`src/rtl/sram_arb.sv`:
```
`default_nettype none
// ============================================================================
//  Module   : sram_arb
//  Purpose  : Two-port arbiter in front of a single-port synchronous SRAM.
//             Requester 0 is the labeling engine and requester 1 is the host
//             readout. Grants are combinational in the request cycle. Ties
//             are resolved round-robin, and the current owner may hold the
//             SRAM with a bounded lock. The SRAM command is registered, and
//             read data returns two cycles after acceptance.
//  Ports    : clk, reset (async, active-low)
//             req0/1, wen0/1 (0=write), a0/1[AW], d0/1[DW], lock0/1  - requests
//             gnt0/1                 - combinational accept strobes
//             rdata[DW], rvalid0/1   - registered read return
//             sram_a[AW], sram_d[DW], sram_wen (active-low) - registered SRAM cmd
//             sram_q[DW]             - SRAM read data for the address on sram_a
//  Revision : 1.0 - initial release
// ============================================================================
module sram_arb #(
    parameter int AW       = 10,
    parameter int DW       = 8,
    parameter int MAX_LOCK = 8
) (
    input  logic          clk,
    input  logic          reset,
    input  logic          req0,
    input  logic          req1,
    input  logic          wen0,
    input  logic          wen1,
    input  logic [AW-1:0] a0,
    input  logic [AW-1:0] a1,
    input  logic [DW-1:0] d0,
    input  logic [DW-1:0] d1,
    input  logic          lock0,
    input  logic          lock1,
    output logic          gnt0,
    output logic          gnt1,
    output logic [DW-1:0] rdata,
    output logic          rvalid0,
    output logic          rvalid1,
    output logic [AW-1:0] sram_a,
    output logic [DW-1:0] sram_d,
    output logic          sram_wen,
    input  logic [DW-1:0] sram_q
);

    localparam int              c_CW  = $clog2(MAX_LOCK + 1);
    localparam logic [c_CW-1:0] c_MAX = c_CW'(MAX_LOCK);

    typedef enum logic [1:0] {
        IDLE = 2'd0,
        OWN0 = 2'd1,
        OWN1 = 2'd2
    } state_t;

    state_t          r_state_q,  w_state_d;
    logic            r_last_q,   w_last_d;    // last winner: 0 or 1
    logic            r_lock_q,   w_lock_d;    // last grant was a locked grant
    logic [c_CW-1:0] r_lcnt_q,   w_lcnt_d;
    logic [AW-1:0]   r_sram_a_q, w_sram_a_d;
    logic [DW-1:0]   r_sram_d_q, w_sram_d_d;
    logic            r_wen_q,    w_wen_d;
    logic            r_rpend_q,  w_rpend_d;   // read on the SRAM bus this cycle
    logic            r_rid_q,    w_rid_d;     // requester owning that read
    logic [DW-1:0]   r_rdata_q,  w_rdata_d;
    logic            r_rv0_q,    w_rv0_d;
    logic            r_rv1_q,    w_rv1_d;

    logic w_hold0, w_hold1, w_gnt0, w_gnt1;

    // Arbitration
    always_comb begin
        // An owner keeps priority only when its previous grant was locked and
        // it has not yet used up its MAX_LOCK allowance. Once the allowance
        // is exhausted, round-robin hands the SRAM to the other side, because
        // the owner is also the last winner.
        w_hold0 = (r_state_q == OWN0) && r_lock_q && (r_lcnt_q < c_MAX);
        w_hold1 = (r_state_q == OWN1) && r_lock_q && (r_lcnt_q < c_MAX);
        w_gnt0  = 1'b0;
        w_gnt1  = 1'b0;
        if (req0 && req1) begin
            if (w_hold0)       w_gnt0 = 1'b1;
            else if (w_hold1)  w_gnt1 = 1'b1;
            else if (r_last_q) w_gnt0 = 1'b1;
            else               w_gnt1 = 1'b1;
        end else if (req0) begin
            w_gnt0 = 1'b1;
        end else if (req1) begin
            w_gnt1 = 1'b1;
        end
    end

    // Next-state and datapath
    always_comb begin
        w_state_d  = w_gnt0 ? OWN0 : (w_gnt1 ? OWN1 : IDLE);
        w_last_d   = w_gnt0 ? 1'b0 : (w_gnt1 ? 1'b1 : r_last_q);
        w_lock_d   = (w_gnt0 && lock0) || (w_gnt1 && lock1);
        w_lcnt_d   = '0;
        if (w_lock_d) begin
            // A locked grant continues the run only for the same owner.
            // A new owner, or a grant coming out of IDLE, starts at one.
            if (w_state_d == r_state_q)
                w_lcnt_d = (r_lcnt_q == c_MAX) ? c_MAX : r_lcnt_q + c_CW'(1);
            else
                w_lcnt_d = c_CW'(1);
        end

        w_sram_a_d = '0;
        w_sram_d_d = '0;
        w_wen_d    = 1'b1;
        if (w_gnt0) begin
            w_sram_a_d = a0;
            w_sram_d_d = d0;
            w_wen_d    = wen0;
        end else if (w_gnt1) begin
            w_sram_a_d = a1;
            w_sram_d_d = d1;
            w_wen_d    = wen1;
        end
        w_rpend_d  = (w_gnt0 && wen0) || (w_gnt1 && wen1);
        w_rid_d    = w_gnt1;

        // sram_q is valid while the read address sits on sram_a
        w_rdata_d  = r_rpend_q ? sram_q : r_rdata_q;
        w_rv0_d    = r_rpend_q && !r_rid_q;
        w_rv1_d    = r_rpend_q &&  r_rid_q;
    end

    always_ff @(posedge clk or negedge reset) begin
        if (!reset) begin
            r_state_q  <= IDLE;
            r_last_q   <= 1'b1;
            r_lock_q   <= 1'b0;
            r_lcnt_q   <= '0;
            r_sram_a_q <= '0;
            r_sram_d_q <= '0;
            r_wen_q    <= 1'b1;
            r_rpend_q  <= 1'b0;
            r_rid_q    <= 1'b0;
            r_rdata_q  <= '0;
            r_rv0_q    <= 1'b0;
            r_rv1_q    <= 1'b0;
        end else begin
            r_state_q  <= w_state_d;
            r_last_q   <= w_last_d;
            r_lock_q   <= w_lock_d;
            r_lcnt_q   <= w_lcnt_d;
            r_sram_a_q <= w_sram_a_d;
            r_sram_d_q <= w_sram_d_d;
            r_wen_q    <= w_wen_d;
            r_rpend_q  <= w_rpend_d;
            r_rid_q    <= w_rid_d;
            r_rdata_q  <= w_rdata_d;
            r_rv0_q    <= w_rv0_d;
            r_rv1_q    <= w_rv1_d;
        end
    end

    // Grants are forced low while reset is asserted, whatever the requests
    assign gnt0     = w_gnt0 & reset;
    assign gnt1     = w_gnt1 & reset;
    assign rdata    = r_rdata_q;
    assign rvalid0  = r_rv0_q;
    assign rvalid1  = r_rv1_q;
    assign sram_a   = r_sram_a_q;
    assign sram_d   = r_sram_d_q;
    assign sram_wen = r_wen_q;

endmodule
`default_nettype wire

```
`config.mk`:
```
export PLATFORM = asap7
export DESIGN_NAME = sram_arb
export DESIGN_NICKNAME = d
export VERILOG_FILES = /design/src/rtl/sram_arb.sv
export SDC_FILE = /design/constraint.sdc
export NUM_CORES = 1
export LEC_CHECK = 0
export ABC_AREA = 1
export BUFFER_PORTS_ARGS = -buffer_cell BUFx2_ASAP7_75t_R
export CAP_MARGIN = 20
export CORE_ASPECT_RATIO = 1.5
export CORE_MARGIN = 1.5
export CORE_UTILIZATION = 50
export CORNER = BC
export CTS_BUF_LIST = BUFx8_ASAP7_75t_R
export DETAILED_ROUTE_END_ITERATION = 8
export MAX_ROUTING_LAYER = M5
export PLACE_DENSITY = 0.81
export SLEW_MARGIN = 20
export SYNTH_ARGS = -nofsm -noshare
export SYNTH_HDL_FRONTEND = slang
export SYNTH_SLANG_ARGS = --single-unit
```
`constraint.sdc`:
```
# times in ps, capacitances in fF
create_clock -name clk -period 240 [get_ports clk]
set_input_delay 48 -clock clk [delete_from_list [all_inputs] [get_ports clk]]
set_output_delay 48 -clock clk [all_outputs]
set_load 5 [all_outputs]
```
==> results of run 1 <==
## cell families after synthesis
family | share of synthesized area, %
DFF | 57.91
buffers and inverters | 9.437
and+or+nand+nor | 10.67
AOI/OAI and AO/OA | 18.52
other | 0.1758
xor gates and xnor gates | 3.283
## synth_stat cells
| cell type | n | area, um2 |
|---|---|---|
| AND2x2 | 4 | 0.3499 |
| AO21x1 | 3 | 0.2624 |
| AO22x1 | 19 | 2.493 |
| AOI21x1 | 4 | 0.4666 |
| BUFx2 | 4 | 0.2916 |
| BUFx3 | 2 | 0.1750 |
| DFFASRHQNx1 | 38 | 14.41 |
| INVx1 | 38 | 1.662 |
| INVx2 | 1 | 0.05832 |
| INVx3 | 1 | 0.07290 |
| INVx4 | 1 | 0.08748 |
| NAND2x1 | 11 | 0.9623 |
| NOR2x1 | 7 | 0.6124 |
| NOR2x2 | 5 | 0.7290 |
| OA21x2 | 9 | 0.9185 |
| OAI21x1 | 4 | 0.4666 |
| TIEHIx1 | 1 | 0.04374 |
| XNOR2x1 | 1 | 0.1750 |
| XOR2x2 | 4 | 0.6415 |
## layer usage
layer	up-vias	routed length, um	GRT usage [%]
M1	687	-	-
M2	869	159	11.38
M3	124	223	11.48
M4	56	34	2.160
M5	0	78	5.823
M6	0	0	-
M7	-	0	-
## worst max-delay path, cell delays in order, from the launching register on
cell and delay (ps):
DFFASRHQNx1 54, INVx3 13, NAND2x1 8, OAI21x1 14, AOI21x1 14, INVx2 11
AND2x2 15, BUFx2 18
## power groups by stage
| stage | clock network [mW] | logic [mW] | registers [mW] |
|---|---|---|---|
| after global routing | 0.202 | 0.215 | 0.258 |
| after detailed placement | 0 | 0.207 | 0.260 |
| after CTS | 0.195 | 0.207 | 0.256 |
| after global placement | 0 | 0.205 | 0.259 |
| after floorplan | 0 | 0.150 | 0.253 |
| final | 0.193 | 0.205 | 0.256 |
## cell type report
class,count,share of cell area [%]
inverters,41,5.339
clock inverters,2,0.2897
multi-input cells,71,22.93
flip-flops and latches,38,40.89
repair buffers,85,17.72
clock buffers,6,2.980
tie cells,38,4.719
well taps,62,5.132
## registers in the layout, summed over array words and instances (netlist names), 4 cells and up
name and cells:
sram_a 10, rdata 8, sram_d 8, r_lcnt_q 4
## per-stage QoR
step                std cells  setup WS [ps]  util, %  hold WS, ps
floorplan                 194          44.32        -        22.21
global placement          335          40.19    71.12        46.04
detailed placement        335          35.34    71.12        47.23
CTS                       343          5.987    73.52        23.27
global route              343          1.174    73.52        22.97
finish                    343          6.889    73.52        22.79
## placed cells by master, fill, tap and decap left out
| cell | Yosys | layout |
|---|---|---|
| BUFx2 | 4 | 82 |
| INVx1 | 38 | 39 |
| DFFASRHQNx1 | 38 | 38 |
| TIEHIx1 | 1 | 38 |
| AO22x1 | 19 | 19 |
| NAND2x1 | 11 | 11 |
| OA21x2 | 9 | 9 |
| NOR2x1 | 7 | 7 |
| BUFx8 | 0 | 6 |
| NOR2x2 | 5 | 5 |
| OAI21x1 | 4 | 4 |
| AOI21x1 | 4 | 4 |
| AND2x2 | 4 | 4 |
| XOR2x2 | 4 | 4 |
| AO21x1 | 3 | 3 |
| BUFx3 | 2 | 3 |
| INVx2 | 1 | 2 |
| INVx3 | 1 | 1 |
| XNOR2x1 | 1 | 1 |
| INVx4 | 1 | 1 |
## worst paths after layout
check | start | end | slack, ps | cells after the start
worst max-delay path | r_rid_q | gnt1 | 7 | 7
worst min-delay path | d1[6] | sram_d[6] | 23 | 2
worst max register to register | r_rid_q | r_lcnt_q[2] | 33 | 9
worst min register to register | r_rid_q | rvalid1 | 47 | 1
max in group asynchronous | reset | r_last_q | 156 | 2
min in group asynchronous | reset | sram_a[0] | 31 | 2
==> flow_results.org, run 1 <==
** Floorplanning
- Y dimension of the die :: 11.64 um
- Core Footprint :: 47.91 um2
- Number of rows created at floorplan :: 31
- The initial utilization of the core area, before any placement, comes to 51.92%.
- In this run the horizontal extent of the chip is 8.758 um.
- During I/O placement, the number of pins put on the boundary was 83.
- The die covers 101.9 um2.

** Drt
- DRC marker count from the first detailed-route iteration :: 36
- In the routed design, unresolved DRC markers number 0.
- Total vias in the final route :: 1736
- Post-detailed-routing wire length :: 495 um
- Dividing the detail-routed wire length by the instance count gives 1.443 um.
- Via-per-instance ratio :: 5.061
- Once detail routing completed, the nets flagged for antenna violations numbered 0.
- Pre-antenna DRT Iters :: 2

** Setup path
- The worst setup path is of the flop to output port kind.
- Worst path required time :: 192 ps
- CP arrival :: 185 ps
- STA classifies the critical path endpoint as an output port.
- Along the worst path, the maximum fanout reaches 4.
- STA classifies the critical path startpoint as a flop.

** Logic synthesis
- Cell count after synthesis :: 157
- Sequential fraction of the synthesis area :: 57.91%
- The cell area that synthesis handed to floorplanning was 24.87 um2.
- Flops & latches, synth :: 38
- Synthesis instantiated 19 different standard cells from the library.
- Yosys warning count :: 1
- Average instance area after synthesis :: 0.1584 um2

** Power and ir drop
- Leakage power of the design :: 14.40 nW
- Flop pwr share :: 39.1%
- Total power of the final layout :: 654.3 uW
- Power spent charging and discharging nets :: 221.0 uW
- Worst supply voltage drop on vdd :: 10.13 mV
- Comb pwr share :: 31.3%
- Total power divided by cell area :: 18570 nW/um2
- Internal Dissipation :: 433.2 uW
- Of the total power, the share spent switching nets is 33.78%.
- Relative contribution of the clock network to total power :: 29.6%

** Timing
- The hold violation count in the final report came to 0.
- Count of endpoints failing setup in the final report :: 0
- Worst slew margin relative to its limit :: 63.16%
- Static timing analysis puts the maximum clock frequency at 4.290 GHz.
- Total negative slack :: 0 ps
- For the pin with the worst max-slew slack, the measured transition is 117.9 ps.
- Number of pins with negative max-slew slack in the final report :: 0
- Clock skew on the completed layout was measured at 1.677 ps.
- In the finished design, the share of the clock period the worst path needs comes to 97.13%.
- Counting I/O delays and the setup requirement, the final critical path takes 233.1 ps.
- Setup repair after global routing left no endpoint under its margin.

** Placed design
- Detailed placement HPWL :: 419.4 um
- The congestion estimate from routability-driven global placement came to 0.5564.
- In this run the cell area measured after placement is 34.07 um2.
- Port-buffer cells :: 82

** Clocking
- Hold bufs inserted after CTS :: 0
- Worst-case clock buffer depth :: 2
- The H-tree generated during clock tree synthesis spans 2 levels.
- TritonCTS built the clock tree.
- In this run the clock root is driven by a BUFx8.
- Counting the buffers created by CTS gives 5.
- Clock edge transition at the registers on the reported setup and hold paths :: 12 ps
- Sink Count :: 38
- Clk Latency, worst-skew pair :: 36 ps
- In this run, post-CTS repair resized a total of 0 instances.
- Buffers added to address setup during post-CTS repair amount to 0.

** Final layout
- Area Growth Syn to Fin :: 41.62%
- Cells with a size suffix above 1 make up 41.64% of the layout.
- Filler Cell Count :: 247
- In the final layout, the multi-input gates occupy 8.077 um2.
- Final #Nets :: 332
- Sequential Area :: 14.41 um2
- The finished cells cover 35.23 um2.
- The repair_antennas step left the layout with diodes totalling 0.

** GRT
- The via count of the first global-routing pass was 1826.
- Global routing finished with a remaining overflow of 0.
- Pin count of the biggest net entering global routing :: 39
- Global routing used 8.073% of the available tracks across all layers.
- The first global-routing pass estimated 795 um of wire.

** Run
- Across the run, the number of max-cap violations was 0.

** Min path
- The tightest min-delay check is of the input port to flop type.

** Status
- The flow ran to the end, and the final reports show no timing, DRC or antenna violations.
(Power assumes the default switching activity.)
==> inputs of run 2 (changes only) <==
Settings changed: ABC_AREA 1 to unset, CAP_MARGIN 20 to unset, GPL_ROUTABILITY_DRIVEN set to 0.
==> run 2 against run 1 <==
Compared with the run above:
- synthesized cell count down 2.5%
- area after synthesis down 2.1%
- count of clock-buffer cells in the layout unchanged
- largest power group unchanged
==> flow_results.org, run 2 <==
** Run
- The max-cap violation count was 0 (unchanged).

** Timing
- The final period demand of the worst path came to 231.8 ps (-1.291 ps).
- Final worst-path cycle share :: 96.59% (-0.54 points)
- The setup clock skew after layout came to 1.859 ps (+0.1815 ps).
- Slew at the pin closest to its max-slew limit :: 65.10 ps (-52.80 ps)
- The maximum clock frequency was 4.314 GHz (+0.56%).
- Number of pins with negative max-slew slack in the final report :: 0 (unchanged)
- Worst hold margin :: 13.16 ps (-9.624 ps)
- Total negative slack :: 0 ps (unchanged)
- Unrepaired setup endpoints after global routing :: false
- Count of endpoints failing setup in the final report :: 0 (unchanged)
- Worst slew margin relative to its limit :: 79.66% (+16 points)
- The hold violation count in the final report came to 0 (unchanged).
- Final Worst Setup Slack :: 8.180 ps (+1.291 ps)

** Min path
- Worst min-delay path class :: input port to async pin

** Final layout
- The number of nets in the layout came to 329 (-0.90%).
- The count of inserted antenna diode cells is 0 (unchanged).
- The utilization after layout was 73.21% (-0.31 points).
- Flip-flop count of the largest register after layout :: 10 (unchanged)
- Most common cell after layout, fill and taps aside :: BUFx2
- Count of non-filler cells in the finished layout :: 340 (-0.87%)
- The library cells used most frequently in the layout, excluding fill and tap cells, are 82 x BUFx2, 39 x INVx1, 38 x DFFASRHQNx1, 38 x TIEHIx1, 19 x AO22x1.
- The share of post-route cells with drive strength above 1 was 41.73% (+0.090 points).
- Cell area after layout :: 34.74 um2 (-1.4%)
- Area Growth Syn to Fin :: 42.69%

** Floorplanning
- The die area was 100.4 um2 (-1.5%).
- The die boundary height was 11.55 um (-0.78%).
- Starting density of the core :: 51.31% (-0.61 points)
- The floorplan row count is 31 (unchanged).
- Boundary pin count :: 83 (unchanged)
- The area of the core came to 47.46 um2 (-0.94%).
- The die extent in x was 8.697 um (-0.70%).

** Setup path
- The number of cells on the worst reg-to-reg path was 6 (-3).
- The total stage count of the critical path is 5 (-2).
- The maximum fanout along the worst path came to 4 (unchanged).
- STA classifies the critical path endpoint as an output port.
- Count of buffer and inverter cells on the critical path :: 2 (-1)
- STA classifies the critical path startpoint as a flop.
- Traced cell by cell, the critical path runs through INVx1, OA31x2, AO221x1, AND2x2, BUFx2.
- Cell type of the slowest stage on the worst timing path :: DFFASRHQNx1
- CP arrival :: 184 ps (about the same)
- The setup path with the least slack is of type flop to output port.
- Worst path required time :: 192 ps (about the same)
- CP delay by family, top :: flip-flops
- The delay of the slowest cell on the worst path is 48 ps (-6 ps).

** Logic synthesis
- The fraction of the yosys area taken by sequential cells came to 59.16% (+1.2 points).
- Cell count after synthesis :: 153 (-2.5%)
- The number of storage elements in the synthesis netlist was 38 (unchanged).
- The average instance area after synthesis came to 0.1591 um2 (+0.45%).
- The synthesized area is 24.35 um2 (-2.1%).
- Fraction of synthesized cell area taken by the top area cell type :: 59.16% (+1.2 points)
- In the synthesized netlist, the cells that appear most often are 38 x DFFASRHQNx1, 38 x INVx1, 19 x AO22x1.
- By area the synthesized netlist is led by DFFASRHQNx1 59%, AO22x1 10%, INVx1 6.8%, AND2x2 5.4%, AO21x1 4.3%.
- The proportion of synthesized flip-flops having asynchronous set or reset is 100.0% (unchanged).
- The most used flip-flop cell after synthesis is DFFASRHQNx1.
- Summed over all instances, the cell type with the most area after synthesis is DFFASRHQNx1.
- Yosys warning count :: 1 (unchanged)
- Number of distinct library cell variants in the gate-level netlist after synthesis :: 23 (+4)

** Drt
- Average detailed-routed wire length per instance :: 1.550 um (+7.4%)
- Pre-antenna DRT Iters :: 2 (unchanged)
- DRC marker count from the first detailed-route iteration :: 23 (-36%)
- The count of antenna-violating nets left after detailed routing was 0 (unchanged).
- The via count is 1806 (+4.0%).
- The average vias per placed instance is 5.312 (+5.0%).
- Post-detailed-routing wire length :: 527 um (+6.5%)
- The number of DRC violations after detailed routing was 0 (unchanged).

** Clocking
- The number of buffers created by CTS is 5 (unchanged).
- The root buffer cell chosen for the clock tree is BUFx8.
- The number of levels in the clock H-tree was 2 (unchanged).
- Sink Count :: 38 (unchanged)
- The clock latency reported for the late side of the worst-skew pair came to 36 ps (about the same).
- TritonCTS built the clock tree.
- Clock edge transition at the registers on the reported setup and hold paths :: 12 ps (about the same)
- Hold bufs inserted after CTS :: 0 (unchanged)
- The maximum buffer depth of the clock tree came to 2 (unchanged).

** GRT
- The via count of the first global-routing pass is 1877 (+2.8%).
- The final global-route overflow total was 0 (unchanged).
- The maximum number of pins on one net before global-route repair came to 32 (-18%).
- The total routing resource utilization after global routing is 8.395% (+0.32 points).
- The first-pass GRT wire length is 832 um (+4.7%).

** Power and ir drop
- The final total power is 734.5 uW (+12%).
- The power density over the cells came to 21140 nW/um2 (+14%).
- The worst ir drop on vdd is 11.19 mV (+10%).
- Leakage power of the design :: 14.10 nW (-2.1%)

** Placed design
- Port-buffer cells :: 82 (unchanged)
- The standard cell area after detailed placement is 33.50 um2 (-1.7%).
- Worst slack at placement :: 31.72 ps (-3.617 ps)
- Detailed placement HPWL :: 439.1 um (+4.7%)
- The total placed cells including tap cells is 331 (-1.2%).

** Status
- The run finished with clean final reports.
==> run 2: worst paths after layout <==
| kind | start | endpoint | slack, ps |
|---|---|---|---|
| setup / recovery | r_lcnt_q[3] | gnt1 | 8 |
| hold / removal | reset | r_lcnt_q[1] | 13 |
| setup reg to reg | r_lcnt_q[3] | r_lcnt_q[2] | 42 |
| hold reg to reg | r_rid_q | rvalid1 | 49 |
| max in group asynchronous | reset | sram_wen | 156 |
| min in group clk | a1[8] | sram_a[8] | 24 |
==> run 2: where the power goes <==
part / internal [mW] / switching (mW)
logic: 0.114 / 0.149
clock network: 0.115 / 0.0787
registers: 0.254 / 0.0237
total: 0.483 / 0.252
==> run 2: worst register-to-register path, stage delays in order (launching register included) <==
cell,delay [ps]
DFFASRHQNx1,48
INVx1,20
OA31x2,27
AO221x1,18
BUFx3,25
AO22x2,25
AND4x1,23
==> run 2: layout make-up <==
type                            count  area, um2
Multi-Input combinational cell     70      7.727
Tap cell                           62      1.808
Sequential cell                    38      14.41
Tie cell                           38      1.662
Clock buffer                        6      1.050
Fill cell                         276      12.71
Timing Repair Buffer               86      6.328
Clock inverter                      2     0.1021
Inverter                           38      1.662
==> run 2: layer usage <==
metal  vias up  GRT usage (%)  share of wire [%]  wire (um)
M1         698              -                  -          -
M2         924          10.69                 30        159
M3         122          13.00                 47        249
M4          62          2.118                7.0         37
M5           0          5.955                 15         80
M6           0              -                  0          0
M7           -              -                  0          0
==> run 2: logic make-up after synthesis <==
| group | after synthesis | synth area share, % |
|---|---|---|
| buffers and inverters | 44 | 8.922 |
| AND/OR/NAND/NOR | 27 | 9.760 |
| other | 1 | 0.1796 |
| flip-flops | 38 | 59.16 |
| AO/OA/AOI/OAI | 41 | 20.66 |
| XOR/XNOR | 2 | 1.317 |
==> run 2: what timing repair did <==
| action | 4_1_cts | 5_1_grt |
|---|---|---|
| gates resized for setup | 0 | 0 |
| setup buffers | 0 | 1 |
| setup endpoints to repair | 0 | 1 |
==> inputs of run 3 (changes only) <==
Settings changed: CORE_MARGIN 1.5 to unset, CTS_CLUSTER_DIAMETER set to 20, GPL_ROUTABILITY_DRIVEN 0 to 1.
==> run 3 against run 2 <==
Compared with the run above:
- count of clock-buffer cells in the layout unchanged
- maximum frequency about the same
- via count shrank 1.8%
- non-clock buffer count stayed put
- critical path depth did not move
- utilization unchanged
- global-route usage up 1.5 points
- final area unchanged
- combinational power hardly changed
- sequential share of layout area stayed put
- die area decreased by 19%
- critical endpoint unchanged
==> flow_results.org, run 3 (synthesis gave the netlist of run 2 again) <==
** Status
- Result of the run :: finished, final reports clean

** Placed design
- The count of port buffers added during placement was 82 (unchanged).
- Final Wtd Congestion :: 0.5514
- The HPWL after detailed placement was 382.3 um (-13%).
- The total placed cells including tap cells came to 331 (unchanged).
- The worst setup slack before clock tree synthesis came to 31.98 ps (+0.2610 ps).

** Timing
- Number of pins with negative max-slew slack in the final report :: 0 (unchanged)
- The slew of the pin with the lowest slew margin was 57.54 ps (-7.563 ps).
- The setup clock skew after layout came to 1.512 ps (-0.3464 ps).
- Final count of hold timing violations :: 0 (unchanged)
- The final period demand of the worst path came to 231.8 ps (-0.05692 ps).
- Maximum frequency from static timing analysis :: 4.315 GHz (about the same)
- The total negative setup slack came to 0 ps (unchanged).
- The fraction of the cycle the final worst path needs came to 96.57% (about the same).
- The worst path setup slack after routing is 8.237 ps (+0.05692 ps).
- Worst slew margin relative to its limit :: 82.02% (+2.4 points)
- Count of endpoints failing setup in the final report :: 0 (unchanged)
- Setup repair after global routing left no endpoint under its margin.

** Final layout
- The share of post-route cells with drive strength above 1 is 41.73% (unchanged).
- The library cell used most frequently in the layout, excluding fill and tap cells, is BUFx2.
- The count of inserted antenna diode cells came to 0 (unchanged).
- The number of flip-flops in the largest register came to 10 (unchanged).
- Count of non-filler cells in the finished layout :: 340 (unchanged)
- The total of fill cells in the finished design is 236 (-14%).
- Sequential Area :: 14.41 um2 (unchanged)
- Post-layout util :: 73.21% (unchanged)
- The relative area change from synthesis to final layout came to 42.69% (unchanged).
- The number of nets in the layout came to 329 (unchanged).
- Multi-input gate area :: 7.727 um2 (unchanged)
- Most frequent cells in the layout :: 82 x BUFx2, 39 x INVx1, 38 x DFFASRHQNx1, 38 x TIEHIx1, 19 x AO22x1

** Drt
- The length of the first detailed-routing pass in iterations is 2 (unchanged).
- Via-per-instance ratio :: 5.218 (-1.8%)
- Post-detailed-routing wire length :: 470 um (-11%)
- The via count is 1774 (-1.8%).
- The number of violations reported at the end of detailed-routing iteration 0 was 32 (+39%).
- DRC Markers :: 0 (unchanged)
- The detailed-route wire length per cell is 1.382 um (-11%).
- Antenna viol nets, final :: 0 (unchanged)

** Clocking
- The clock latency reported for the late side of the worst-skew pair was 36 ps (about the same).
- The post-CTS setup-driven buffer insertion count was 0 (unchanged).
- CTS placed an instance of BUFx8 at the clock tree root.
- Sink Count :: 38 (unchanged)
- Maximum level of the CTS H-tree :: 2 (unchanged)
- The quantity of gates resized following cts came to 0 (unchanged).
- Clock buffer count from CTS :: 5 (unchanged)
- TritonCTS clock tree :: built
- Clock edge transition at the registers on the reported setup and hold paths :: 12 ps (about the same)
- The post-cts hold buffer count is 0 (unchanged).
- Worst-case clock buffer depth :: 2 (unchanged)

** Min path
- The path class of the tightest hold or removal check is input port to async pin.

** Floorplanning
- Starting density of the core :: 51.31% (unchanged)
- Core Footprint :: 47.46 um2 (unchanged)
- The floorplan row count came to 31 (unchanged).
- The I/O pin count is 83 (unchanged).
- The die extent in x was 7.697 um (-11%).
- Y dimension of the die :: 10.55 um (-8.7%)
- Area enclosed by the die boundary :: 81.17 um2 (-19%)

** Setup path
- Sort of element at the start of the critical path :: flop
- CP arrival :: 184 ps (about the same)
- Traced cell by cell, the critical path runs through AND2x2, OA31x2, AO221x1, AND2x2, BUFx2.
- The cell family contributing the most delay on the critical path is flip-flops.
- The critical path buffer and inverter count came to 1 (-1).
- STA classifies the critical path endpoint as an output port.
- Max stage delay on crit path :: 48 ps (about the same)
- The worst path required time was 192 ps (about the same).
- Launch point of the critical path :: r_last_q
- On the critical path, the stage with the largest delay is an instance of DFFASRHQNx1.
- Launch instance of the worst register-to-register path :: r_last_q
- Counting stages on the worst path, the most repeated cell is AND2x2.
- The maximum fanout along the worst path came to 4 (unchanged).
- The worst setup path is of the flop to output port kind.

** GRT
- Sum of overflow across all layers after global routing :: 0 (unchanged)
- The global routing stage identified its most utilized layer as M3.
- M2 Resource Use GR :: 14.46% (+3.8 points)
- Via count of the first global-routing pass :: 1751 (-6.7%)
- The M3 usage came to 14.90% (+1.9 points).
- The first-pass GRT wire length was 784 um (-5.8%).
- M4 track utilization from global routing :: 2.769% (+0.65 points)
- The total routing resource utilization after global routing came to 9.940% (+1.5 points).
- Pin count of the biggest net entering global routing :: 26 (-19%)

** Power and ir drop
- The worst ir drop on vdd was 10.46 mV (-6.5%).
- The reported leakage power came to 14.10 nW (unchanged).
- Total power divided by cell area :: 21110 nW/um2 (-0.17%)

** Run
- Number of violations of the max-capacitance limit :: 0 (unchanged)
run 3: cell counts in the layout (fill, tap and decap cells not counted):
Identical to the previous run, type by type.
run 3: layer usage:
layer	wire [um]	up-vias	part of all wire (%)
M1	-	698	-
M2	143	896	30
M3	225	122	48
M4	43	58	9.1
M5	58	0	12
M6	0	0	0
M7	0	-	0
run 3: stage by stage:
stage | total power, mW | hold slack, ps | area [um2]
detailed placement | 0.5431 | 48.22 | 33.50
global placement | 0.5401 | 48.36 | 33.50
finish | 0.7333 | 15.31 | 34.74
CTS | 0.7345 | 16.32 | 34.66
global route | 0.7565 | 16.68 | 34.74
floorplan | 0.4670 | 22.21 | 25.97
run 3: worst paths after layout:
check / to / slack, ps / cells past startpoint
min in group clk: sram_d[0] / 24 / 2
max reg2reg: r_lcnt_q[2] / 42 / 6
min: r_lcnt_q[2] / 15 / 1
max in group asynchronous: sram_wen / 152 / 2
min reg2reg: rvalid1 / 47 / 1
max: gnt1 / 8 / 5
run 3: cell type report:
cell class                      instances  share of cell area (%)
Clock inverter                          2                  0.2937
Clock buffer                            6                   3.021
Sequential cell                        38                   41.46
Multi-Input combinational cell         70                   22.24
Inverter                               38                   4.784
Tap cell                               62                   5.204
Tie cell                               38                   4.784
Timing Repair Buffer                   86                   18.21
run 3: report_power, final:
| group | total (mW) | switching, mW | internal (mW) | leakage, nW |
|---|---|---|---|---|
| sequential | 0.277 | 0.0237 | 0.254 | 4.32 |
| combinational | 0.262 | 0.148 | 0.114 | 8.82 |
| clock | 0.194 | 0.0787 | 0.115 | 0.962 |
run 3: worst reg2reg max path, stage delays in order (launching register included):
cell	delay (ps)
DFFASRHQNx1	48
AND2x2	21
OA31x2	20
AOI211x1	13
BUFx3	26
AO22x2	35
AND4x1	22
